## config.mk

```make
export PLATFORM = asap7
export DESIGN_NAME = toggle_cover_reporter
export DESIGN_NICKNAME = d
export VERILOG_FILES = /design/src/rtl/toggle_cover_pkg.sv /design/src/rtl/toggle_cover_reporter_arbiter.sv /design/src/rtl/toggle_cover_reporter.sv
export SDC_FILE = /design/constraint.sdc
export NUM_CORES = 1
export LEC_CHECK = 0
export BUFFER_PORTS_ARGS = -buffer_cell BUFx2_ASAP7_75t_R
export CORE_UTILIZATION = 60
export CORNER = BC
export CTS_CLUSTER_DIAMETER = 10
export CTS_CLUSTER_SIZE = 20
export DETAILED_ROUTE_END_ITERATION = 8
export MAX_ROUTING_LAYER = M5
export PLACE_DENSITY = 0.83
export SLEW_MARGIN = 20
export SYNTH_ARGS = -nofsm -noshare
export SYNTH_HDL_FRONTEND = slang
export SYNTH_SLANG_ARGS = --single-unit
```

## constraint.sdc

```tcl
# times in ps, capacitances in fF
create_clock -name clock -period 1805 [get_ports clock]
set_clock_uncertainty 10 [all_clocks]
set_input_delay 90.25 -clock clock [delete_from_list [all_inputs] [get_ports clock]]
set_output_delay 90.25 -clock clock [all_outputs]
set_load 5 [all_outputs]
```

## src/rtl/toggle_cover_pkg.sv

```systemverilog
// Shared constants and helpers for the toggle-coverage producer path.
package toggle_cover_pkg;

    localparam int COVER_INDEX_W = 64;

    // Absolute cover index of a bit's rise (is_fall=0) or fall (is_fall=1) point.
    function automatic logic [COVER_INDEX_W-1:0] point_index(
        input logic [COVER_INDEX_W-1:0] base,
        input int unsigned              bit_idx,
        input logic                     is_fall
    );
        return base + COVER_INDEX_W'(2 * bit_idx) + COVER_INDEX_W'(is_fall);
    endfunction

endpackage

```

## src/rtl/toggle_cover_reporter_arbiter.sv

```systemverilog
// cover_pending_arbiter: lowest-set-bit priority encoder over the pending bitmap.
module cover_pending_arbiter #(
    parameter int N     = 58,
    parameter int IDX_W = $clog2(N)
) (
    input  logic [N-1:0]     req,
    output logic             any,
    output logic [IDX_W-1:0] idx,
    output logic [N-1:0]     grant
);

    assign any   = |req;
    assign grant = req & (~req + N'(1));

    always_comb begin
        idx = '0;
        for (int i = N - 1; i >= 0; i--) begin
            if (req[i]) idx = IDX_W'(i);
        end
    end

endmodule

```

## src/rtl/toggle_cover_reporter.sv

```systemverilog
// Detects per-bit rise/fall toggles, records first hits, and streams each newly
// covered point once as an absolute cover index over valid/ready.
module toggle_cover_reporter
    import toggle_cover_pkg::*;
#(
    parameter int                       WIDTH       = 29,
    parameter logic [COVER_INDEX_W-1:0] COVER_INDEX = '0,
    parameter int                       COVER_TOTAL = 8940
) (
    input  logic                           clock,
    input  logic                           reset,
    input  logic [WIDTH-1:0]               sig,
    input  logic                           cov_en,
    input  logic                           cov_clear,
    output logic                           out_valid,
    input  logic                           out_ready,
    output logic [COVER_INDEX_W-1:0]       out_index,
    output logic [$clog2(2*WIDTH+1)-1:0]   covered_count,
    output logic                           all_covered
);

    localparam int NP    = 2 * WIDTH;
    localparam int CNT_W = $clog2(NP + 1);
    localparam int IDX_W = $clog2(NP);

    if (COVER_INDEX + NP > COVER_TOTAL) begin : g_range_chk
        $error("toggle_cover_reporter: points exceed COVER_TOTAL");
    end

    logic [WIDTH-1:0]         prev_q, prev_d;
    logic                     armed_q, armed_d;
    logic [NP-1:0]            covered_q, covered_d;
    logic [NP-1:0]            pending_q, pending_d;
    logic [CNT_W-1:0]         count_q, count_d;
    logic                     out_valid_q, out_valid_d;
    logic [COVER_INDEX_W-1:0] out_index_q, out_index_d;

    logic [NP-1:0]    hit, new_pts, take;
    logic             arb_any, load;
    logic [IDX_W-1:0] arb_idx;
    logic [NP-1:0]    arb_grant;

    function automatic logic [CNT_W-1:0] popcount(input logic [NP-1:0] v);
        logic [CNT_W-1:0] n;
        n = '0;
        for (int i = 0; i < NP; i++) n = n + CNT_W'(v[i]);
        return n;
    endfunction

    cover_pending_arbiter #(.N(NP), .IDX_W(IDX_W)) u_arb (
        .req   (pending_q),
        .any   (arb_any),
        .idx   (arb_idx),
        .grant (arb_grant)
    );

    // Even point = rise, odd point = fall of the same bit.
    always_comb begin
        hit = '0;
        for (int i = 0; i < WIDTH; i++) begin
            hit[2*i]   = sig[i] & ~prev_q[i];
            hit[2*i+1] = ~sig[i] & prev_q[i];
        end
        if (!(armed_q && cov_en)) hit = '0;
        new_pts = hit & ~covered_q;
    end

    // The output register draws from pending as it stood before this edge.
    always_comb begin
        load        = ~out_valid_q | out_ready;
        out_valid_d = out_valid_q;
        out_index_d = out_index_q;
        take        = '0;
        if (load) begin
            out_valid_d = arb_any;
            if (arb_any) begin
                out_index_d = point_index(COVER_INDEX, 32'(arb_idx >> 1), arb_idx[0]);
                take        = arb_grant;
            end
        end
    end

    always_comb begin
        prev_d    = sig;
        armed_d   = 1'b1;
        covered_d = covered_q | new_pts;
        pending_d = (pending_q & ~take) | new_pts;
        count_d   = count_q + popcount(new_pts);
        if (cov_clear) begin
            covered_d = '0;
            pending_d = '0;
            count_d   = '0;
        end
    end

    always_ff @(posedge clock) begin
        if (!reset) begin
            prev_q      <= '0;
            armed_q     <= 1'b0;
            covered_q   <= '0;
            pending_q   <= '0;
            count_q     <= '0;
            out_valid_q <= 1'b0;
            out_index_q <= '0;
        end else begin
            prev_q      <= prev_d;
            armed_q     <= armed_d;
            covered_q   <= covered_d;
            pending_q   <= pending_d;
            count_q     <= count_d;
            out_valid_q <= out_valid_d;
            out_index_q <= out_index_d;
        end
    end

    assign out_valid     = out_valid_q;
    assign out_index     = out_index_q;
    assign covered_count = count_q;
    assign all_covered   = (count_q == CNT_W'(NP));

endmodule

```

==> results.tsv, run 1 <==
stage	metric	value	unit
power	pwr-share-clk	0.351	
finish	layout-drive-gt1-share	0.279	
worst_hold_path	hold_start	covered_q[55]	
grt	grt_max_degree	62	
place	place_ws	965	ps
worst_setup_path	cpMostUsedCell	FAx1	
clock_network	ctsResizeCount	0	
synth	synthArstFlopShare	0	
worst_setup_path	crit_path_end_kind	flop	
finish	nets	1127	
synth	ys_seq_area_frac	0.368	
worst_setup_path	rr_startpoint	armed_q	
worst_setup_path	path_max_fanout	29	
worst_setup_path	reg2regPathDepth	29	
power	pwr-share-seq	0.345	
routing	drt_pass1_iterations	4	
worst_hold_path	hold_depth	1	
clock_network	cts.sinks	159	
power	power.internal	280	µW
clock_network	root_buffer	BUFx4	
synth	yosysTopAreaCell	DFFHQNx1	
worst_setup_path	regToRegSetupSlack	1025	ps
place	place.port_buffers	47	
clock_network	clk_path_buf_depth	2	
routing	drc	0	
synth	syn_area_per_cell	0.123	µm²
sta	setup_violations	0	
sta	finalCritPeriodShare	0.432	
synth	synth_most_common_cell	INVx1	
place	hpwlAfterDp	1780	µm
run	cap_violations	0	
worst_setup_path	rr_endpoint	covered_count[5]	
finish	post-route-util	0.646	
clock_network	numCtsBuffers	17	
sta	tightest_slew	167	ps
clock_network	clkTransAtPathRegs	14	ps
sta	timing.final.crit_period	780	ps
worst_setup_path	cp-start-kind	flop	
grt	grt_overflow	0	
sta	finalHoldViolCount	0	
die	core_area	206	µm²
sta	hold_ws	26.3	ps
worst_hold_path	min-delay-path-class	flop to flop	
routing	via_count	8188	
clock_network	h-tree-depth	4	
synth	synth_cell_types	35	
die	die_height	16.5	µm
clock_network	cts_tree	done	
place	gp_congestion	0.655	
synth	syn_inst	1020	
power	power_frac_comb	0.304	
clock_network	cts_hold_buf	0	
power	p_sw_frac	0.326	
grt	grt_usage	0.139	
synth	synth_common_cells	INVx1 (168), DFFHQNx1 (159), BUFx2 (89)	
grt	grt_pass1_wl	3700	µm
die	die_area	272	µm²
power	switching_power	136	µW
die	row_count	53	
clock_network	clkLatencyLatePin	64	ps
routing	drt_iter0_drc	199	
synth	yosys_warnings	1	
die	ios	106	
sta	max_freq	1280	MHz
sta	slew_viol_final	0	
grt	grt_pass1_vias	7703	
sta	finalSetupTns	0	ps
sta	rsz0062_at_grt	false	
routing	wirelength	2330	µm
die	start_util	0.610	
worst_hold_path	min_to	covered_q[55]	
synth	synthFlopType	DFFHQNx1	
worst_setup_path	crit_slowest_cell	FAx1	
finish	antennaDiodeCount	0	
die	die_w	16.5	µm
worst_setup_path	worstPathArrival	824	ps
worst_setup_path	crit_type	flop to flop	
synth	synthTopCellsByArea	DFFHQNx1 (37%), FAx1 (8.6%), OA21x2 (7.1%)	
clock_network	cts_setup_buffers	0	
worst_setup_path	cpPeakStageDelay	49	ps
power	static-leakage-power	0.0890	µW
finish	syn_to_final_growth	5.79	%
routing	vias_per_cell	7.06	
routing	ant_nets	0	
power	power_density	3120	mW/mm²
synth	ys_ff_latch	159	
sta	fin_ws	1025	ps
sta	relSlewSlack	0.478	
status	status	finished, final reports clean	
worst_setup_path	worstPathRequired	1849	ps
synth	synth_top_cell_area_share	0.368	
power	ir_drop	0.00116	V
routing	wl_per_cell	2.01	µm
synth	synth_area	126	µm²
## how the worst max path moves through the flow
stage | startpoint | endpoint | slack, ps | depth (start not counted)
after global placement | cov_en | covered_count[5] | 981 | 29
after global routing | armed_q | covered_count[5] | 1000 | 29
final | armed_q | covered_count[5] | 1025 | 29
after CTS | armed_q | covered_count[5] | 1027 | 29
after detailed placement | cov_en | covered_count[5] | 965 | 29
after floorplan | cov_en | covered_count[5] | 1020 | 30
## critical path, delay by kind of cell, from the launching register on
kind	cells	cell delay [ps]
and+or+nand+nor	4	109
xor gates and xnor gates	2	48
DFF	1	35
buffers and inverters	10	133
adders and majority gates	13	429
## metal layers
metal,share of wire,routed length (µm),vias up,track usage
M3,0.47,1090,593,0.205
M5,0.027,62,0,0.0254
M4,0.14,317,73,0.0281
M1,-,-,3103,-
M6,0,0,0,-
M7,0,0,-,-
M2,0.37,860,4419,0.266
## cell type report
cell class | instances | area (µm²)
clock buffers | 24 | 5.34
clock inverters | 8 | 1.12
fillers | 1021 | 73.1
inverters | 168 | 7.35
multi-input cells | 588 | 63.9
flip-flops and latches | 159 | 46.4
well taps | 106 | 3.09
tie cells | 58 | 2.54
repair buffers | 48 | 3.51
## sequential cells by signal, summed over array words and instances, names as in the netlist
register and count:
armed_q 1, pending_q 58, covered_q 58, out_valid 1
covered_count 6, out_index 6, prev_q 29
## power groups by stage
| stage | Combinational, µW | Sequential (µW) | Clock, µW |
|---|---|---|---|
| floorplan | 117 | 147 | 0 |
| global placement | 125 | 148 | 0 |
| detailed placement | 126 | 148 | 0 |
| CTS | 126 | 144 | 147 |
| global route | 132 | 144 | 150 |
| finish | 127 | 144 | 146 |
## stage by stage
stage / total power [µW] / std cells / cell area (µm²)
5_1_grt: 426 / 1159 / 133
6_report: 416 / 1159 / 133
4_1_cts: 417 / 1159 / 133
3_5_place_dp: 274 / 1127 / 127
3_3_place_gp: 272 / 1127 / 127
2_1_floorplan: 264 / 1077 / 128
## kinds of logic after synthesis
family | count (synthesis) | synth area share
AOI/OAI and AO/OA | 193 | 0.164
xor gates and xnor gates | 14 | 0.0178
adders and majority gates | 54 | 0.0869
buffers and inverters | 272 | 0.124
DFF | 159 | 0.368
other | 1 | 0.000347
and+or+nand+nor | 327 | 0.239
## layout by cell type (no fill, tap or decap), types with 48 or more instances in the layout
cell / synthesis / routed
BUFx2: 89 / 48
OA21x2: 87 / 87
FAx1: 53 / 53
AND3x1: 60 / 60
NOR2x1: 57 / 57
DFFHQNx1: 159 / 159
INVx1: 168 / 168
TIELOx1: 1 / 58
AND2x2: 66 / 66
AOI21x1: 50 / 50
(Power assumes the default switching activity.)
==> inputs of run 2 (changes only) <==
--- a/config.mk
+++ b/config.mk
@@ -6,13 +6,13 @@
 export NUM_CORES = 1
 export LEC_CHECK = 0
 export BUFFER_PORTS_ARGS = -buffer_cell BUFx2_ASAP7_75t_R
-export CORE_UTILIZATION = 60
+export CORE_UTILIZATION = 54
 export CORNER = BC
 export CTS_CLUSTER_DIAMETER = 10
 export CTS_CLUSTER_SIZE = 20
 export DETAILED_ROUTE_END_ITERATION = 8
 export MAX_ROUTING_LAYER = M5
-export PLACE_DENSITY = 0.83
+export PLACE_DENSITY = 0.79
 export SLEW_MARGIN = 20
 export SYNTH_ARGS = -nofsm -noshare
 export SYNTH_HDL_FRONTEND = slang
==> constraint.sdc (replaced) <==
# times in ps, capacitances in fF
create_clock -name clock -period 679 [get_ports clock]
set_clock_uncertainty 10 [all_clocks]
set_input_delay 33.95 -clock clock [delete_from_list [all_inputs] [get_ports clock]]
set_output_delay 33.95 -clock clock [all_outputs]
set_load 5 [all_outputs]
==> results.tsv, run 2 (same netlist as run 1, synthesis figures left out) <==
stage	metric	value	unit	change
worst_hold_path	min-delay-path-class	input pin to flop		was flop to flop
routing	drt_pass1_iterations	4		unchanged
status	status	finished with violations		was finished, final reports clean
die	die_height	17.3	µm	was 16.5 µm
sta	setup_violations	3		was 0
routing	ant_nets	0		unchanged
grt	grt_overflow	0		unchanged
place	hpwlAfterDp	1810	µm	was 1780 µm
run	cap_violations	0		unchanged
worst_setup_path	crit_slowest_cell	FAx1		unchanged
routing	wl_per_cell	1.89	µm	was 2.01 µm
place	gp_congestion	0.649		was 0.655
status	violations	negative hold slack, negative setup slack		
clock_network	root_buffer	BUFx4		unchanged
sta	slew_viol_final	0		unchanged
worst_hold_path	hold_depth	4		was 1
sta	finalCritPeriodShare	1.11		was 0.432
worst_setup_path	cp-start-kind	flop		unchanged
worst_setup_path	worstPathRequired	725	ps	was 1849 ps
routing	drt_iter0_drc	218		was 199
power	power	1100	µW	was 416 µW
routing	wl_m2	938	µm	was 860 µm
grt	grt_max_degree	62		unchanged
worst_setup_path	reg2regPathDepth	31		was 29
die	row_count	56		was 53
finish	antennaDiodeCount	0		unchanged
routing	wl_m4	267	µm	was 317 µm
place	place.port_buffers	47		unchanged
worst_hold_path	hold_start	sig[3]		was covered_q[55]
clock_network	clk_path_buf_depth	2		unchanged
clock_network	clkTransAtPathRegs	15	ps	was 14 ps
sta	finalHoldViolCount	1		was 0
die	die_area	298	µm²	was 272 µm²
place	place_ws	-81.5	ps	was 965 ps
finish	layout_common_cells	INVx1 (167), DFFHQNx1 (159), BUFx2 (147), OA21x2 (87), AND2x2 (65)		was INVx1 (168), DFFHQNx1 (159), OA21x2 (87), AND2x2 (66), AND3x1 (60)
finish	nets	1274		was 1127
finish	syn_to_final_growth	14.9	%	was 5.79%
sta	rsz0062_at_grt	true		was false
worst_setup_path	crit_path_end_kind	flop		unchanged
worst_hold_path	min_to	covered_q[6]		was covered_q[55]
routing	wl_m3	1200	µm	was 1090 µm
die	ios	106		unchanged
finish	layout-drive-gt1-share	0.369		was 0.279
sta	fin_ws	-72.9	ps	was 1025 ps
worst_setup_path	rr_startpoint	armed_q		unchanged
clock_network	cts_tree	done		unchanged
worst_setup_path	crit_type	flop to flop		unchanged
sta	hold_ws	-0.105	ps	was 26.3 ps
routing	drc	0		unchanged
worst_setup_path	cpMostUsedCell	FAx1		unchanged
grt	grt_pass1_wl	4040	µm	was 3700 µm
die	core_area	230	µm²	was 206 µm²
clock_network	cts.sinks	159		unchanged
sta	tightest_slew	182	ps	was 167 ps
grt	grt_pass1_vias	8328		was 7703
power	power_density	7590	mW/mm²	was 3120 mW/mm²
sta	timing.final.crit_period	752	ps	was 780 ps
clock_network	h-tree-depth	4		unchanged
worst_setup_path	rr_endpoint	covered_count[5]		unchanged
routing	vias_per_cell	6.65		was 7.06
finish	top_regs	covered_q (58), pending_q (58), prev_q (29)		unchanged
sta	relSlewSlack	0.431		was 0.478
worst_setup_path	worstPathArrival	797	ps	was 824 ps
clock_network	numCtsBuffers	17		unchanged
worst_setup_path	cpPeakStageDelay	49	ps	about the same
worst_setup_path	path_max_fanout	11		was 29
power	static-leakage-power	0.0984	µW	was 0.0890 µW
sta	max_freq	1330	MHz	was 1280 MHz
power	ir_drop	0.00283	V	was 0.00116 V
finish	layout_commonest_cell	INVx1		unchanged
routing	wirelength	2470	µm	was 2330 µm
die	die_w	17.3	µm	was 16.5 µm
routing	via_count	8718		was 8188
worst_setup_path	worstSetupStartpoint	armed_q		unchanged
grt	grt_usage	0.135		was 0.139
die	start_util	0.547		was 0.610
worst_setup_path	regToRegSetupSlack	-73	ps	was 1025 ps
clock_network	clkLatencyLatePin	65	ps	was 64 ps
[run 2: metal layers]
metal  share of wire  vias up  track usage
M7                 0        -            -
M6                 0        0            -
M5             0.028        0       0.0278
M4              0.11       83       0.0203
M3              0.48      536        0.206
M2              0.38     4705        0.254
M1                 -     3394            -
[run 2: cell type report]
class	count	area, µm²
clock buffers	24	4.94
clock inverters	7	0.948
fillers	1112	85.5
inverters	168	7.36
multi-input cells	588	64.2
flip-flops and latches	159	46.4
well taps	112	3.27
tie cells	58	2.54
repair buffers	195	15.1
[run 2: worst max-delay path by stage]
stage	to	slack [ps]	cells past startpoint
after CTS	covered_count[5]	-72	30
after global routing	covered_count[5]	-108	32
after detailed placement	covered_count[5]	-82	30
after global placement	covered_count[5]	-67	30
after floorplan	covered_count[5]	-51	31
final	covered_count[5]	-73	31
[run 2: through the flow]
stage / cells / util / cell area, µm² / TNS, ps
after floorplan: 1077 / - / 129 / -72.5
after global placement: 1176 / 0.568 / 131 / -119
after detailed placement: 1176 / 0.568 / 131 / -157
after CTS: 1307 / 0.626 / 144 / -138
after global routing: 1311 / 0.629 / 145 / -270
final: 1311 / 0.629 / 145 / -142
[run 2: report_power, final]
group          total, µW  leakage, µW  internal, µW  switching, µW
registers            382       0.0260           372           10.2
logic                359       0.0671           158            200
clock network        359      0.00529           210            148
total               1100       0.0984           740            359
[run 2: repair_timing]
item                                    in CTS  in global routing
resized for setup                            3                  3
hold buffers                                97                  3
hold endpoints to repair                    90                  4
gates cloned                                 0                  0
endpoints found under the setup margin       3                  4
pin swaps                                   19                 16
setup buffers                                3                  1
[run 2: critical path, delay by kind of cell (launching register included)]
family,cells,cell delay (ps)
flip-flops,1,38
AND/OR/NAND/NOR,4,73
adder cells (fa/ha/maj),13,401
XOR/XNOR,2,49
buffers and inverters,12,164
